**src/rtl/booth_mul_iter_if.sv**
```systemverilog
// Request/result handshake bundle between the EXU issue stage and the
// iterative Booth multiplier.
interface booth_mul_iter_if #(
  parameter int unsigned XLEN = 64
);
  logic            mul_valid;
  logic            mul_ready;
  logic            flush;
  logic            mulw;
  logic [1:0]      mul_signed;
  logic [XLEN-1:0] multiplicand;
  logic [XLEN-1:0] multiplier;
  logic            out_valid;
  logic            out_ready;
  logic [XLEN-1:0] result_hi;
  logic [XLEN-1:0] result_lo;

  modport master (
    output mul_valid, flush, mulw, mul_signed, multiplicand, multiplier, out_ready,
    input  mul_ready, out_valid, result_hi, result_lo
  );

  modport slave (
    input  mul_valid, flush, mulw, mul_signed, multiplicand, multiplier, out_ready,
    output mul_ready, out_valid, result_hi, result_lo
  );
endinterface

```
**src/rtl/booth_mul_iter.sv**
```systemverilog
// Iterative radix-4 Booth multiplier: one partial product accumulated per
// cycle, serving RV64M mul/mulh/mulhsu/mulhu/mulw.
module booth_mul_iter #(
  parameter int unsigned XLEN   = 64,
  parameter int unsigned ITER   = 33,
  parameter int unsigned ITER_W = 17
) (
  input logic         clk,
  input logic         rst_n,
  booth_mul_iter_if.slave bus
);
  localparam int unsigned PW = 2 * XLEN;
  localparam int unsigned YW = XLEN + 3;
  localparam int unsigned CW = $clog2(ITER);

  typedef enum logic [1:0] {IDLE, BUSY, DONE} state_e;

  state_e          state_q, state_d;
  logic [PW-1:0]   x_q, x_d;
  logic [YW-1:0]   y_q, y_d;
  logic [PW-1:0]   acc_q, acc_d;
  logic [CW-1:0]   cnt_q, cnt_d;
  logic            is_w_q, is_w_d;
  logic            mul_ready_q, mul_ready_d;
  logic            out_valid_q, out_valid_d;
  logic [XLEN-1:0] res_hi_q, res_hi_d;
  logic [XLEN-1:0] res_lo_q, res_lo_d;

  logic [PW-1:0]   pp;
  logic            neg;
  logic            last;
  logic            sa, sb;

  always_comb begin
    pp  = '0;
    neg = 1'b0;
    unique case (y_q[2:0])
      3'b001, 3'b010: pp = x_q;
      3'b011:         pp = x_q << 1;
      3'b100: begin
        pp  = ~(x_q << 1);
        neg = 1'b1;
      end
      3'b101, 3'b110: begin
        pp  = ~x_q;
        neg = 1'b1;
      end
      default:        pp = '0;
    endcase
  end

  assign last = (cnt_q == (is_w_q ? CW'(ITER_W - 1) : CW'(ITER - 1)));
  assign sa   = bus.mul_signed[1] & bus.multiplicand[XLEN-1];
  assign sb   = bus.mul_signed[0] & bus.multiplier[XLEN-1];

  always_comb begin
    state_d  = state_q;
    x_d      = x_q;
    y_d      = y_q;
    acc_d    = acc_q;
    cnt_d    = cnt_q;
    is_w_d   = is_w_q;
    res_hi_d = res_hi_q;
    res_lo_d = res_lo_q;
    unique case (state_q)
      IDLE: begin
        if (!bus.flush && bus.mul_valid) begin
          state_d = BUSY;
          acc_d   = '0;
          cnt_d   = '0;
          is_w_d  = bus.mulw;
          // mulw treats both low words as signed, ignoring mul_signed
          if (bus.mulw) begin
            x_d = {{(PW-32){bus.multiplicand[31]}}, bus.multiplicand[31:0]};
            y_d = {{(YW-33){bus.multiplier[31]}}, bus.multiplier[31:0], 1'b0};
          end else begin
            x_d = {{XLEN{sa}}, bus.multiplicand};
            y_d = {sb, sb, bus.multiplier, 1'b0};
          end
        end
      end
      BUSY: begin
        if (bus.flush) begin
          state_d = IDLE;
        end else begin
          acc_d = acc_q + pp + {{(PW-1){1'b0}}, neg};
          x_d   = x_q << 2;
          y_d   = {{2{y_q[YW-1]}}, y_q[YW-1:2]};
          cnt_d = cnt_q + 1'b1;
          if (last) begin
            state_d = DONE;
            if (is_w_q) begin
              res_hi_d = '0;
              res_lo_d = {{(XLEN-32){acc_d[31]}}, acc_d[31:0]};
            end else begin
              res_hi_d = acc_d[PW-1:XLEN];
              res_lo_d = acc_d[XLEN-1:0];
            end
          end
        end
      end
      DONE: begin
        if (bus.flush || bus.out_ready) state_d = IDLE;
      end
      default: state_d = IDLE;
    endcase
    mul_ready_d = (state_d == IDLE);
    out_valid_d = (state_d == DONE);
  end

  always_ff @(posedge clk or negedge rst_n) begin
    if (!rst_n) begin
      state_q     <= IDLE;
      x_q         <= '0;
      y_q         <= '0;
      acc_q       <= '0;
      cnt_q       <= '0;
      is_w_q      <= 1'b0;
      mul_ready_q <= 1'b1;
      out_valid_q <= 1'b0;
      res_hi_q    <= '0;
      res_lo_q    <= '0;
    end else begin
      state_q     <= state_d;
      x_q         <= x_d;
      y_q         <= y_d;
      acc_q       <= acc_d;
      cnt_q       <= cnt_d;
      is_w_q      <= is_w_d;
      mul_ready_q <= mul_ready_d;
      out_valid_q <= out_valid_d;
      res_hi_q    <= res_hi_d;
      res_lo_q    <= res_lo_d;
    end
  end

  assign bus.mul_ready = mul_ready_q;
  assign bus.out_valid = out_valid_q;
  assign bus.result_hi = res_hi_q;
  assign bus.result_lo = res_lo_q;
endmodule

```
**src/flat_wrapper.sv**
```systemverilog
// flat-port wrapper written by rule: the top's interface ports become plain ports
module booth_mul_iter_flat 
#(
  parameter int unsigned XLEN   = 64,
  parameter int unsigned ITER   = 33,
  parameter int unsigned ITER_W = 17
)
  (clk, rst_n, bus_mul_valid, bus_flush, bus_mulw, bus_mul_signed, bus_multiplicand, bus_multiplier, bus_out_ready, bus_mul_ready, bus_out_valid, bus_result_hi, bus_result_lo);
  booth_mul_iter_if #(.XLEN(XLEN)) bus_i ();
  input logic clk;
  input logic rst_n;
  input wire logic [$bits(bus_i.mul_valid)-1:0] bus_mul_valid;
  input wire logic [$bits(bus_i.flush)-1:0] bus_flush;
  input wire logic [$bits(bus_i.mulw)-1:0] bus_mulw;
  input wire logic [$bits(bus_i.mul_signed)-1:0] bus_mul_signed;
  input wire logic [$bits(bus_i.multiplicand)-1:0] bus_multiplicand;
  input wire logic [$bits(bus_i.multiplier)-1:0] bus_multiplier;
  input wire logic [$bits(bus_i.out_ready)-1:0] bus_out_ready;
  output wire logic [$bits(bus_i.mul_ready)-1:0] bus_mul_ready;
  output wire logic [$bits(bus_i.out_valid)-1:0] bus_out_valid;
  output wire logic [$bits(bus_i.result_hi)-1:0] bus_result_hi;
  output wire logic [$bits(bus_i.result_lo)-1:0] bus_result_lo;
  assign bus_i.mul_valid = bus_mul_valid;
  assign bus_i.flush = bus_flush;
  assign bus_i.mulw = bus_mulw;
  assign bus_i.mul_signed = bus_mul_signed;
  assign bus_i.multiplicand = bus_multiplicand;
  assign bus_i.multiplier = bus_multiplier;
  assign bus_i.out_ready = bus_out_ready;
  assign bus_mul_ready = bus_i.mul_ready;
  assign bus_out_valid = bus_i.out_valid;
  assign bus_result_hi = bus_i.result_hi;
  assign bus_result_lo = bus_i.result_lo;
  booth_mul_iter #(.XLEN(XLEN), .ITER(ITER), .ITER_W(ITER_W)) u_core (.clk(clk), .rst_n(rst_n), .bus(bus_i));
endmodule
```
**config.mk**
```make
export PLATFORM = ihp-sg13g2
export DESIGN_NAME = booth_mul_iter_flat
export DESIGN_NICKNAME = d
export VERILOG_FILES = /design/src/rtl/booth_mul_iter_if.sv /design/src/rtl/booth_mul_iter.sv /design/src/flat_wrapper.sv
export SDC_FILE = /design/constraint.sdc
export NUM_CORES = 1
export LEC_CHECK = 0
export BUFFER_PORTS_ARGS = -buffer_cell sg13g2_buf_2
export CAP_MARGIN = 20
export CORE_ASPECT_RATIO = 1.25
export CORE_MARGIN = 20
export CORE_UTILIZATION = 62
export CTS_CLUSTER_DIAMETER = 120
export DETAILED_ROUTE_END_ITERATION = 8
export PLACE_DENSITY_LB_ADDON = 0.25
export SKIP_CTS_REPAIR_TIMING = 1
export SYNTH_ARGS = -nofsm -noshare
export SYNTH_HDL_FRONTEND = slang
export SYNTH_SLANG_ARGS = --single-unit
```
**constraint.sdc**
```tcl
create_clock -name clk -period 3.9 [get_ports clk]
set_clock_uncertainty 0.1 [all_clocks]
set_input_delay 0.39 -clock clk [delete_from_list [all_inputs] [get_ports clk]]
set_output_delay 0.39 -clock clk [all_outputs]
set_load 0.05 [all_outputs]
```
== Yosys cells after proc, flatten, opt, wreduce, memory -nomap -nowiden ==
Cells that the tools add are included.
W data, S select, Z words.

* Add/subtract/negate cells: 3
* Equal/unequal tests: 12
* Multiplexer cells: 24
* Bitwise gates (word level): 6
* Reductions and logical operators: 13

{| class="wikitable"
|+ Operator list
! operator !! count
|-
| $mux W128 || 5
|-
| $pmux W128 S2 || 2
|-
| $pmux W128 S4 || 1
|-
| $not A128 Y128 || 2
|-
| $mux W67 || 2
|-
| $pmux W67 S2 || 1
|-
| $add A128 B1 Y128 || 1
|-
| $add A128 B128 Y128 || 1
|-
| $mux W64 || 2
|-
| $mux W66 || 1
|-
| $mux W6 || 3
|-
| $pmux W6 S2 || 1
|-
| $eq A3 B3 Y1 const B || 3
|-
| $reduce_and A3 Y1 || 3
|-
| $mux W2 || 4
|-
| $add A6 B1 Y6 const B || 1
|-
| $eq A3 B2 Y1 const B || 2
|-
| $eq A6 B6 Y1 || 1
|-
| $pmux W2 S3 || 1
|-
| $eq A2 B2 Y1 const B || 2
|-
| $logic_not A2 Y1 || 2
|-
| $reduce_or A2 Y1 || 2
|-
| $eq A3 B1 Y1 const B || 1
|-
| $reduce_or A3 Y1 || 1
|-
| other kinds (11) || 13
|}

* Register bits after elaboration: 462
* Input port bits: 136
* Output and inout port bits: 130
* Word-level logic and storage cells: 69

== Depth between registers and ports, before layout ==
Gate-level depths: netlist of run 1.

* Depth after elaboration: 7
* Gate-level depth with buffers: 30
* Mapped depth without buffers: 18

== Worst setup path before layout of run 1 ==
OpenSTA, ideal clock, no wires.

* Path type: flip-flop to flip-flop
* From: reg u_core.y_q[0]
* To: reg u_core.res_hi_q[63] (netlist: u_core.bus.result_hi[63])
* Library setup time: 0.126 ns
* Arrival: 3.076 ns
* Required time: 3.674 ns
* Path slack: 0.598 ns
* Cell stages (with the launch flop): 29
* Path buffers: 10
* Clock period less this slack: 3.302 ns
* Cells stage by stage: dfrbpq_1 buf_16 xor2_1 buf_8 buf_16 buf_16 buf_16 buf_16 buf_16 o21ai_1 buf_8 nand3_1 and4_1 buf_4 a221oi_1 or3_1 nand4_1 a221oi_1 o21ai_1 a221oi_1 a221oi_1 nor4_2 o21ai_1 buf_4 a21o_1 a21o_1 o21ai_1 xor2_1 o21ai_1

* Longest elaborated chain between the ends: 6
* Elaborated cells on any way between the ends: 14
* Those cells by class: add/sub: 2; eq/ne: 6; mux: 3; reduce/logical: 3

{| class="wikitable"
|+ Ends and longest elaborated chain
! what !! line !! RTL
|-
| start, declared || booth_mul_iter.sv:20 || <nowiki>logic [YW-1:0] y_q, y_d;</nowiki>
|-
| start signal, assigned || booth_mul_iter.sv:126 || <nowiki>y_q <= y_d;</nowiki>
|-
| $eq A3 B3 Y1, or another cell as far along || booth_mul_iter.sv:37 || <nowiki>unique case (y_q[2:0])</nowiki>
|-
| $reduce_or A2 Y1, on equally long branches || n/a ||
|-
| $pmux W128 S4 || booth_mul_iter.sv:37 ||
|-
| $add A128 B128 Y128 || booth_mul_iter.sv:86 || <nowiki>acc_d = acc_q + pp + {{(PW-1){1'b0}}, neg};</nowiki>
|-
| $add A128 B1 Y128 * || booth_mul_iter.sv:86 ||
|-
| $mux W64 * || booth_mul_iter.sv:92 || <nowiki>if (is_w_q) begin</nowiki>
|-
| end signal, assigned || booth_mul_iter.sv:132 || <nowiki>res_hi_q <= res_hi_d;</nowiki>
|-
| end, declared || booth_mul_iter.sv:26 || <nowiki>logic [XLEN-1:0] res_hi_q, res_hi_d;</nowiki>
|}

Every way passes the cells marked *; elsewhere a longest branch is shown, timed or not.
A chain may end at the register's enable or synchronous reset.

== Final worst setup path of run 1 ==
* From: reg u_core.y_q[2]
* To: reg u_core.acc_q[123]

* Longest elaborated chain between the ends: 7
* Elaborated cells on any way between the ends: 15
* Those cells by class: add/sub: 2; eq/ne: 6; mux: 4; reduce/logical: 3

{| class="wikitable"
|+ Ends and longest elaborated chain
! what !! line !! RTL
|-
| $eq A3 B3 Y1, or another cell as far along || booth_mul_iter.sv:37 ||
|-
| $reduce_or A2 Y1, on equally long branches || n/a ||
|-
| $pmux W128 S4 || booth_mul_iter.sv:37 ||
|-
| $add A128 B128 Y128 || booth_mul_iter.sv:86 ||
|-
| $add A128 B1 Y128 * || booth_mul_iter.sv:86 ||
|-
| $mux W128 * || booth_mul_iter.sv:83 || <nowiki>if (bus.flush) begin</nowiki>
|-
| $pmux W128 S2 * || booth_mul_iter.sv:65 || <nowiki>unique case (state_q)</nowiki>
|-
| end signal, assigned || booth_mul_iter.sv:116 || <nowiki>acc_q <= '0;</nowiki>
|-
| end signal, assigned || booth_mul_iter.sv:127 || <nowiki>acc_q <= acc_d;</nowiki>
|-
| end, declared || booth_mul_iter.sv:21 || <nowiki>logic [PW-1:0] acc_q, acc_d;</nowiki>
|}

Every way passes the cells marked *; elsewhere a longest branch is shown, timed or not. The select of a mux whose other input is x is not followed.

==> results of run 1 <==
## layout make-up
type | count | area, um2 | area share (%)
clock buffer | 81 | 3674 | 5.221
clock inverter | 2 | 12.70 | 0.01805
inverter | 210 | 1145 | 1.627
multi-input combinational | 3604 | 35290 | 50.14
sequential | 461 | 22590 | 32.10
timing repair buffer | 945 | 7664 | 10.89
## cell usage after synthesis, drive strengths merged, types with 32 or more instances
cell / count
nand2: 692
o21ai: 650
buf: 605
dfrbpq: 461
a21oi: 423
nor2: 223
inv: 210
xor2: 174
a22oi: 169
nor2b: 164
xnor2: 164
and2: 161
nand3: 133
nand2b: 123
a21o: 99
a221oi: 91
nor3: 60
or2: 54
and3: 48
nand4: 37
mux2: 36
nor4: 32
## critical path, stage by stage (launching register included)
cell,delay [ns]
dfrbpq_2,0.22
buf_4,0.14
buf_1,0.15
nor2b_1,0.18
a22oi_1,0.15
and3_1,0.13
nand2b_1,0.17
nor4_2,0.22
buf_1,0.18
nand4_1,0.16
a21oi_1,0.19
nor4_2,0.12
o21ai_1,0.13
buf_4,0.15
o21ai_1,0.10
buf_8,0.11
a221oi_1,0.20
nor4_2,0.10
o21ai_1,0.14
buf_2,0.14
a21oi_2,0.09
xor2_1,0.12
o21ai_1,0.10
nand2_1,0.08
nand2_1,0.04
## metrics by stage
step	total power, mW	util (%)	std cells	setup TNS (ns)	instance area [um2]
4_1_cts	19.63	67.71	5220	-1.046	69520
6_report	19.99	68.54	5303	0	70370
2_1_floorplan	13.72	-	4880	0	64790
5_1_grt	20.94	68.54	5303	-0.5861	70370
3_5_place_dp	15.10	64.12	5137	-0.8544	65830
3_3_place_gp	14.96	64.11	5136	-0.6309	65820
## logic make-up (layout without fill, tap and decap cells)
group	after synthesis	in the layout	synth area share, %
multiplexers	36	36	1.008
XOR/XNOR	338	338	7.574
buffers and inverters	815	1238	10.87
AND/OR/NAND/NOR	1798	1798	23.75
flip-flops	461	461	34.86
AO/OA/AOI/OAI	1432	1432	21.93
## layout by cell type, fill, tap and decap left out, drive strengths merged
master | synthesis | routed
a21o | 99 | 99
a21oi | 423 | 423
a221oi | 91 | 91
a22oi | 169 | 169
and2 | 161 | 161
and3 | 48 | 48
and4 | 16 | 16
buf | 605 | 1026
dfrbpq | 461 | 461
inv | 210 | 212
mux2 | 36 | 36
nand2 | 692 | 692
nand2b | 123 | 123
nand3 | 133 | 133
nand3b | 20 | 20
nand4 | 37 | 37
nor2 | 223 | 223
nor2b | 164 | 164
nor3 | 60 | 60
nor4 | 32 | 32
o21ai | 650 | 650
or2 | 54 | 54
or3 | 28 | 28
or4 | 7 | 7
xnor2 | 164 | 164
xor2 | 174 | 174
## worst paths after layout
| path | from | cells after the start | slack (ns) | end |
|---|---|---|---|---|
| max | u_core.y_q[2] | 24 | 0.16 | u_core.acc_q[123] |
| min | bus_flush | 2 | 0.15 | u_core.bus.out_valid |
| max reg2reg | u_core.y_q[2] | 24 | 0.16 | u_core.acc_q[123] |
| min reg2reg | u_core.bus.result_hi[5] | 2 | 0.18 | u_core.bus.result_hi[5] |
| max in group asynchronous | rst_n | 6 | 2.32 | u_core.x_q[3] |
| min in group asynchronous | rst_n | 1 | 0.34 | u_core.acc_q[21] |
## flip-flops by register name, summed over array words and instances (netlist names), 6 cells and up
name,flops
u_core.acc_q,128
u_core.bus.result_hi,64
u_core.bus.result_lo,64
u_core.cnt_q,6
u_core.x_q,128
u_core.y_q,67
## power groups by stage
stage | registers [mW] | logic, mW | clock network, mW
floorplan | 7.78 | 5.94 | 0
global placement | 8.26 | 6.70 | 0
detailed placement | 8.27 | 6.83 | 0
CTS | 8.23 | 6.88 | 4.53
global route | 8.34 | 7.91 | 4.69
finish | 8.24 | 7.24 | 4.50
## metal layers
metal,track usage [%],wire [um],vias to the layer above
Metal1,-,-,17590
Metal3,21.55,63420,1606
Metal4,0.7292,11750,24
Metal2,35.04,72540,16350
Metal5,0,130,-
==> flow_metrics.tcl, run 1 <==
set metrics [dict create \
    dieWidth_um 329.1 \
    dieHeight_um 401.4 \
    netSwitchingPower_mw 6.671 \
    fmax_mhz 267.2 \
    place_congestion 0.5884 \
    violations "max-fanout violations" \
    rows 94 \
    grt_pass1_wl_um 221700 \
    maxCapViolations 0 \
    yosysSeqAreaShare_pct 34.86 \
    remaining_drc_errors 0 \
    hold_class "in -> reg" \
    hpwlAfterDp_um 119200 \
    n_fill_cell 5150 \
    cp-start-kind "flop" \
    endpoint_kind "flop" \
    synth_area_leaders "dfrbpq_1, o21ai_1, nand2_1" \
    critical_path_required_ns 4.00 \
    p_leak_nw 2437 \
    syn-mean-instance-area_um2 13.28 \
    pin_count 266 \
    cts_num_sinks 461 \
    track_usage_pct 13.98 \
    cts_buffer_depth 3 \
    h-tree-depth 4 \
    numCtsBuffers 75 \
    arrival_ns 3.84 \
    tightest_slew_ns 0.7293 \
    layout-drive-gt1-share_pct 9.259 \
    swShare_pct 33.38 \
    p_seq_share_pct 41.2 \
    whs_ns 0.1535 \
    status "complete, but fails checks" \
    yosysTopAreaCell "dfrbpq_1" \
    drv_fanout 1 \
    antenna_found_initial 1 \
    synth_area_um2 64780 \
    nWellTaps 0 \
    rsz0062_at_grt "yes" \
    start_util_pct 63.10 \
    port_buffers 265 \
    yosysTopAreaCellShare_pct 34.86 \
    p_int_mw 13.31 \
    final.setup.worst_slack_ns 0.1570 \
    via_count 35570 \
    p_per_area_nw_per_um2 284.0 \
    drtIter0Drc 2594 \
    grt_max_degree 17 \
    n_antenna_cell 0 \
    critPathMaxFanout 8 \
    cts_root_buffer "buf_16" \
    nNetsFinal 5433 \
    synthDistinctLibCells 37 \
    ir_drop_mv 14.80 \
    pre_cts_slack_ns -0.2479 \
    via_per_inst 6.708 \
    clkPwrFrac_pct 22.5 \
    grt.overflow.total 0 \
    ant_nets 0 \
    insertion_delay_ns 0.32 \
    area_delta_synth_final_pct 8.623 \
    hold_viol_final 0 \
    slew_headroom_pct 70.91 \
    die_area_um2 132100 \
    p_comb_share_pct 36.2 \
    clkTransAtPathRegs_ns 0.02 \
    period_share_pct 95.98 \
    core_area_um2 102700 \
    synth_nets 5016 \
    report.final.slew_viol_count 0 \
    synthFlopType "dfrbpq_1" \
    postRouteWirelength_um 147800 \
    wire_per_inst_um 27.88 \
    cts_tree "done" \
    drt_pass1_iterations 7 \
    finalCriticalPeriod_ns 3.743 \
    synth_warnings 1 \
    path_class "reg -> reg" \
    setup_viol 0 \
    synthesis.instances 4880 \
    first_global_vias 32770 \
    synth-seq-cells 461 \
]
Note: power is estimated with default switching activity, not from simulation.
==> run 2: changes to the inputs <==
- ABC_AREA: default -> 1
- CORE_UTILIZATION: 62 -> 61
==> run 2 against run 1 <==
  * The run ends with max-fanout violations, negative setup slack unresolved
  * Critical endpoint is now u_core.bus.result_hi[60]
  * First-iteration DRC count shrank 27%
  * Utilization grew 1.5 points
  * Global-route usage shrank 0.77 points
  * Non-clock buffer count shrank 242
  * Cell count shrank 9.8%
  * Critical path depth grew 21
==> flow_metrics.tcl, run 2 <==
set metrics [dict create \
    port_buffers 265 \
    track_usage_pct 13.21 \
    hold_class "reg -> reg" \
    numCtsBuffers 75 \
    final_cell_area_um2 62500 \
    nWellTaps 0 \
    slowest_stage "dfrbpq_2" \
    metal3WireLength_um 53820 \
    critical_path_required_ns 4.00 \
    r2r_end "u_core.bus.result_hi[60]" \
    endpoint_kind "flop" \
    syn-mean-instance-area_um2 13.10 \
    synthDistinctLibCells 34 \
    yosysSeqAreaShare_pct 41.06 \
    crit_start "u_core.y_q[2]" \
    p_leak_nw 2040 \
    ant_nets 0 \
    start_util_pct 61.63 \
    layout_commonest_cell "nand2_1" \
    n_fill_cell 4408 \
    reg_top3 "u_core.acc_q: 128 flops, u_core.x_q: 128 flops, u_core.y_q: 67 flops" \
    via_count 29930 \
    ir_drop_mv 7.838 \
    cp-start-kind "flop" \
    core_area_um2 89250 \
    setup_viol 2 \
    arrival_ns 4.00 \
    synth_nets 4336 \
    synth_area_leaders "dfrbpq_1, o21ai_1, nand2_1" \
    dieHeight_um 375.7 \
    slew_headroom_pct 72.00 \
    final_cell_mix "nand2_1, o21ai_1, nor2_1" \
    remaining_drc_errors 0 \
    violations "max-fanout violations, negative setup slack" \
    final.setup.worst_slack_ns -0.004588 \
    synthTopCellsByCount "nand2_1, o21ai_1, nor2_1" \
    cts_root_buffer "buf_16" \
    synth-seq-cells 461 \
    finalCriticalPeriod_ns 3.905 \
    drtIter0Drc 1906 \
    rows 88 \
    hpwlAfterDp_um 97340 \
    wl_metal4_um 6667 \
    cts_num_sinks 461 \
    insertion_delay_ns 0.32 \
    p_per_area_nw_per_um2 328.3 \
    antenna_found_initial 0 \
    yosysTopAreaCellShare_pct 41.06 \
    synthesis.instances 4200 \
    crit_top_cell "buf_1" \
    n_antenna_cell 0 \
    first_global_vias 28800 \
    drv_fanout 1 \
    maxCapViolations 0 \
    dieWidth_um 308.6 \
    synth_warnings 1 \
    whs_ns 0.1888 \
    grt_max_degree 17 \
    synthFlopType "dfrbpq_1" \
    cts_buffer_depth 3 \
    drt_pass1_iterations 5 \
    critPathMaxFanout 5 \
    die_area_um2 115900 \
    pre_cts_slack_ns 0.06747 \
    area_delta_synth_final_pct 13.62 \
    cts_tree "done" \
    pin_count 266 \
    period_share_pct 100.1 \
    place_congestion 0.5144 \
    grt_pass1_wl_um 186700 \
    yosysTopAreaCell "dfrbpq_1" \
    reg2reg_depth 45 \
    via_per_inst 6.260 \
    synth_area_um2 55010 \
    grt.overflow.total 0 \
    path_class "reg -> reg" \
    wire_per_inst_um 25.57 \
    nNetsFinal 4913 \
    report.final.slew_viol_count 0 \
    fin_tns_setup_ns -0.006045 \
    reg2reg_from "u_core.y_q[2]" \
    postRouteWirelength_um 122300 \
    fmax_mhz 256.1 \
    critPathMaxStageDelay_ns 0.21 \
    placed_area_um2 58100 \
    hold_viol_final 0 \
    clkTransAtPathRegs_ns 0.02 \
    layout-drive-gt1-share_pct 12.40 \
    yosysMostFrequentCell "nand2_1" \
    h-tree-depth 4 \
    ff2ff_setup_slack_ns -0.005 \
    tightest_slew_ns 0.7020 \
    status "complete, but fails checks" \
    crit_path_end "u_core.bus.result_hi[60]" \
    wl_metal2_um 61730 \
]
[run 2: cell count changes in the layout (fill, tap and decap cells not counted), moves of 119 or more]
cell,previous run,this run
and2_1,160,28
buf_1,601,407
inv_1,210,530
nand2_2,14,188
nor2_1,218,531
nor2b_1,163,44
xor2_1,174,26
[run 2: kinds of logic after synthesis]
group | Yosys count | share of synthesized area (%)
and+or+nand+nor | 1632 | 23.74
AOI/OAI and AO/OA | 1247 | 22.88
buffers and inverters | 738 | 9.055
DFF | 461 | 41.06
xor gates and xnor gates | 115 | 3.035
muxes | 7 | 0.2309
[run 2: per-stage QoR]
step                power, mW  utilization (%)  cells
floorplan               13.78                -   4200
global placement        15.61            65.10   4621
detailed placement      15.73            65.10   4621
CTS                     20.27            69.24   4703
global route            21.55            70.02   4782
finish                  20.52            70.02   4782
[run 2: worst max-delay path: cells and delay by family, from the launching register on]
kind	cells	cell delay, ns
buf+inv	32	2.33
flops	1	0.21
simple gates	13	1.17
[run 2: area by class of cell]
cell class,instances,area (um2),share of cell area (%)
Clock buffer,82,3698,5.917
Inverter,535,2939,4.703
Multi-Input combinational cell,3001,27500,44.00
Sequential cell,461,22590,36.14
Timing Repair Buffer,703,5775,9.241
[run 2: how the worst min path moves through the flow]
stage | startpoint | to | slack (ns) | cells past startpoint
after CTS | bus_multiplier[17] | u_core.y_q[18] | 0.14 | 3
after global routing | bus_multiplier[17] | u_core.y_q[18] | 0.15 | 3
after floorplan | u_core.y_q[10] | u_core.y_q[10] | 0.17 | 2
final | u_core.y_q[18] | u_core.y_q[18] | 0.19 | 2
after detailed placement | u_core.y_q[7] | u_core.y_q[7] | 0.18 | 2
after global placement | u_core.y_q[11] | u_core.y_q[11] | 0.18 | 2
[run 2: power by group]
group / switching (mW) / internal [mW]
logic: 4.96 / 2.34
clock network: 1.45 / 3.03
registers: 0.564 / 8.16
total: 6.98 / 13.5
[run 2: metal layers]
layer	up-vias	GRT usage, %	part of all wire [%]
Metal3	1028	21.25	44
Metal1	15320	-	-
Metal2	13590	32.50	50
Metal4	4	0.07957	5.5
Metal5	-	0	0.038
==> run 3: changes to the inputs <==
- CORE_UTILIZATION: 61 -> 55
- clock period: 3.9 -> 3.5 ns (I/O delays scaled with it)
==> run 3 against run 2 <==
  * Combinational power increased by 16%
  * Cell count increased by 3.1%
  * Non-clock buffer count increased by 149
  * Critical path depth is 1 higher
  * Die area increased by 9.6%
  * Highest routed layer unchanged
  * The flow still finishes with violations (max-fanout violations, negative setup slack)
  * Clock power increased by 13%
  * Largest power group unchanged
==> flow_metrics.tcl, run 3 (synthesis gave the netlist of run 2 again) <==
set metrics [dict create \
    area_delta_synth_final_pct 16.00 \
    cp_top_family "simple AND/OR/NAND/NOR gates" \
    setup_viol 9 \
    die_area_um2 127100 \
    layout_commonest_cell "o21ai_1" \
    cts_root_buffer "buf_16" \
    crit_top_cell "nand2_2" \
    reg2reg_depth 46 \
    postRouteWirelength_um 126300 \
    path_buf_inv 1 \
    slew_headroom_pct 70.64 \
    numCtsBuffers 75 \
    remaining_drc_errors 0 \
    n_antenna_cell 0 \
    n_fill_cell 5227 \
    cts_buffer_depth 3 \
    rsz0062_at_grt "yes" \
    nNetsFinal 5062 \
    hold_depth 3 \
    p_leak_nw 2492 \
    pin_count 266 \
    hold_viol_final 0 \
    critPathMaxStageDelay_ns 0.19 \
    final_cell_mix "o21ai_1, nand2_1, nor2_1, buf_1, inv_1" \
    clkTransAtPathRegs_ns 0.02 \
    cp-start-kind "flop" \
    placed_area_um2 59370 \
    fin_cells 4931 \
    violations "max-fanout violations, negative setup slack" \
    antenna_found_initial 0 \
    final_util_pct 65.01 \
    place_congestion 0.5201 \
    insertion_delay_ns 0.33 \
    metal3WireLength_um 56340 \
    reg_top3 "u_core.acc_q: 128 flops, u_core.x_q: 128 flops, u_core.y_q: 67 flops" \
    wire_per_inst_um 25.61 \
    cp.depth 46 \
    critical_path_required_ns 3.60 \
    via_count 30390 \
    h-tree-depth 4 \
    finalCriticalPeriod_ns 3.559 \
    maxCapViolations 0 \
    path_class "reg -> reg" \
    fmax_mhz 281.0 \
    core_area_um2 98150 \
    drtIter0Drc 1712 \
    start_util_pct 56.04 \
    layout-drive-gt1-share_pct 13.04 \
    wl_metal4_um 6622 \
    track_usage_pct 12.59 \
    period_share_pct 101.7 \
    report.final.slew_viol_count 0 \
    slowest_stage "dfrbpq_2" \
    status "complete, but fails checks" \
    ant_nets 0 \
    seq_area_um2 22590 \
    cts_num_sinks 461 \
    drv_fanout 1 \
    dieHeight_um 393.6 \
    arrival_ns 3.66 \
    grt_pass1_wl_um 192300 \
    port_buffers 265 \
    cts_tree "done" \
    first_global_vias 29400 \
    via_per_inst 6.162 \
    hold_class "in -> reg" \
    critPathMaxFanout 6 \
    drt_pass1_iterations 5 \
    nWellTaps 0 \
    grt_max_degree 17 \
    final.setup.worst_slack_ns -0.05892 \
    wl_metal2_um 63290 \
    endpoint_kind "flop" \
    pre_cts_slack_ns -0.1146 \
    grt.overflow.total 0 \
    final_cell_area_um2 63810 \
    p_per_area_nw_per_um2 365.1 \
    multi_input_area_um2 27590 \
    hpwlAfterDp_um 101000 \
    tightest_slew_ns 0.7362 \
    rows 92 \
    dieWidth_um 322.9 \
    ir_drop_mv 18.70 \
    dp.cells 4795 \
    whs_ns 0.1272 \
]
[run 3: final cells by class]
cell class | instances | share of cell area (%)
clock buffer | 82 | 5.795
multi-input combinational | 3001 | 43.23
timing repair buffer | 852 | 10.96
inverter | 535 | 4.607
sequential | 461 | 35.40
[run 3: path summary, 6_finish.rpt]
path	from	end	slack, ns
max reg2reg	u_core.y_q[1]	u_core.bus.result_hi[60]	-0.06
min	bus_multiplicand[0]	u_core.x_q[0]	0.13
max in group asynchronous	rst_n	u_core.x_q[20]	2.00
max	u_core.y_q[1]	u_core.bus.result_hi[60]	-0.06
min reg2reg	u_core.y_q[13]	u_core.y_q[13]	0.19
min in group asynchronous	rst_n	u_core.x_q[90]	0.40
[run 3: layer usage]
metal / vias to the layer above / track usage, % / share of wire (%)
Metal1: 15610 / - / -
Metal5: - / 0 / 0.032
Metal4: 10 / 0.2269 / 5.2
Metal2: 13800 / 30.86 / 50
Metal3: 964 / 20.28 / 45
[run 3: worst reg2reg max path: cells and delay by family (launching register included)]
family / cells / stage delay (ns)
simple gates: 44 / 2.86
flops: 1 / 0.19
compound gates: 1 / 0.15
buf+inv: 1 / 0.14
[run 3: stage by stage]
| stage | total power [mW] | TNS, ns |
|---|---|---|
| after floorplan | 15.35 | 0 |
| after global placement | 17.76 | -0.09984 |
| after detailed placement | 17.88 | -1.397 |
| after CTS | 23.00 | -3.145 |
| after global routing | 24.51 | -17.55 |
| final | 23.29 | -0.1257 |
[run 3: where the power goes]
part | switching, mW | total [mW] | internal [mW]
Sequential | 0.618 | 9.71 | 9.09
Combinational | 5.61 | 8.51 | 2.89
Clock | 1.70 | 5.08 | 3.38
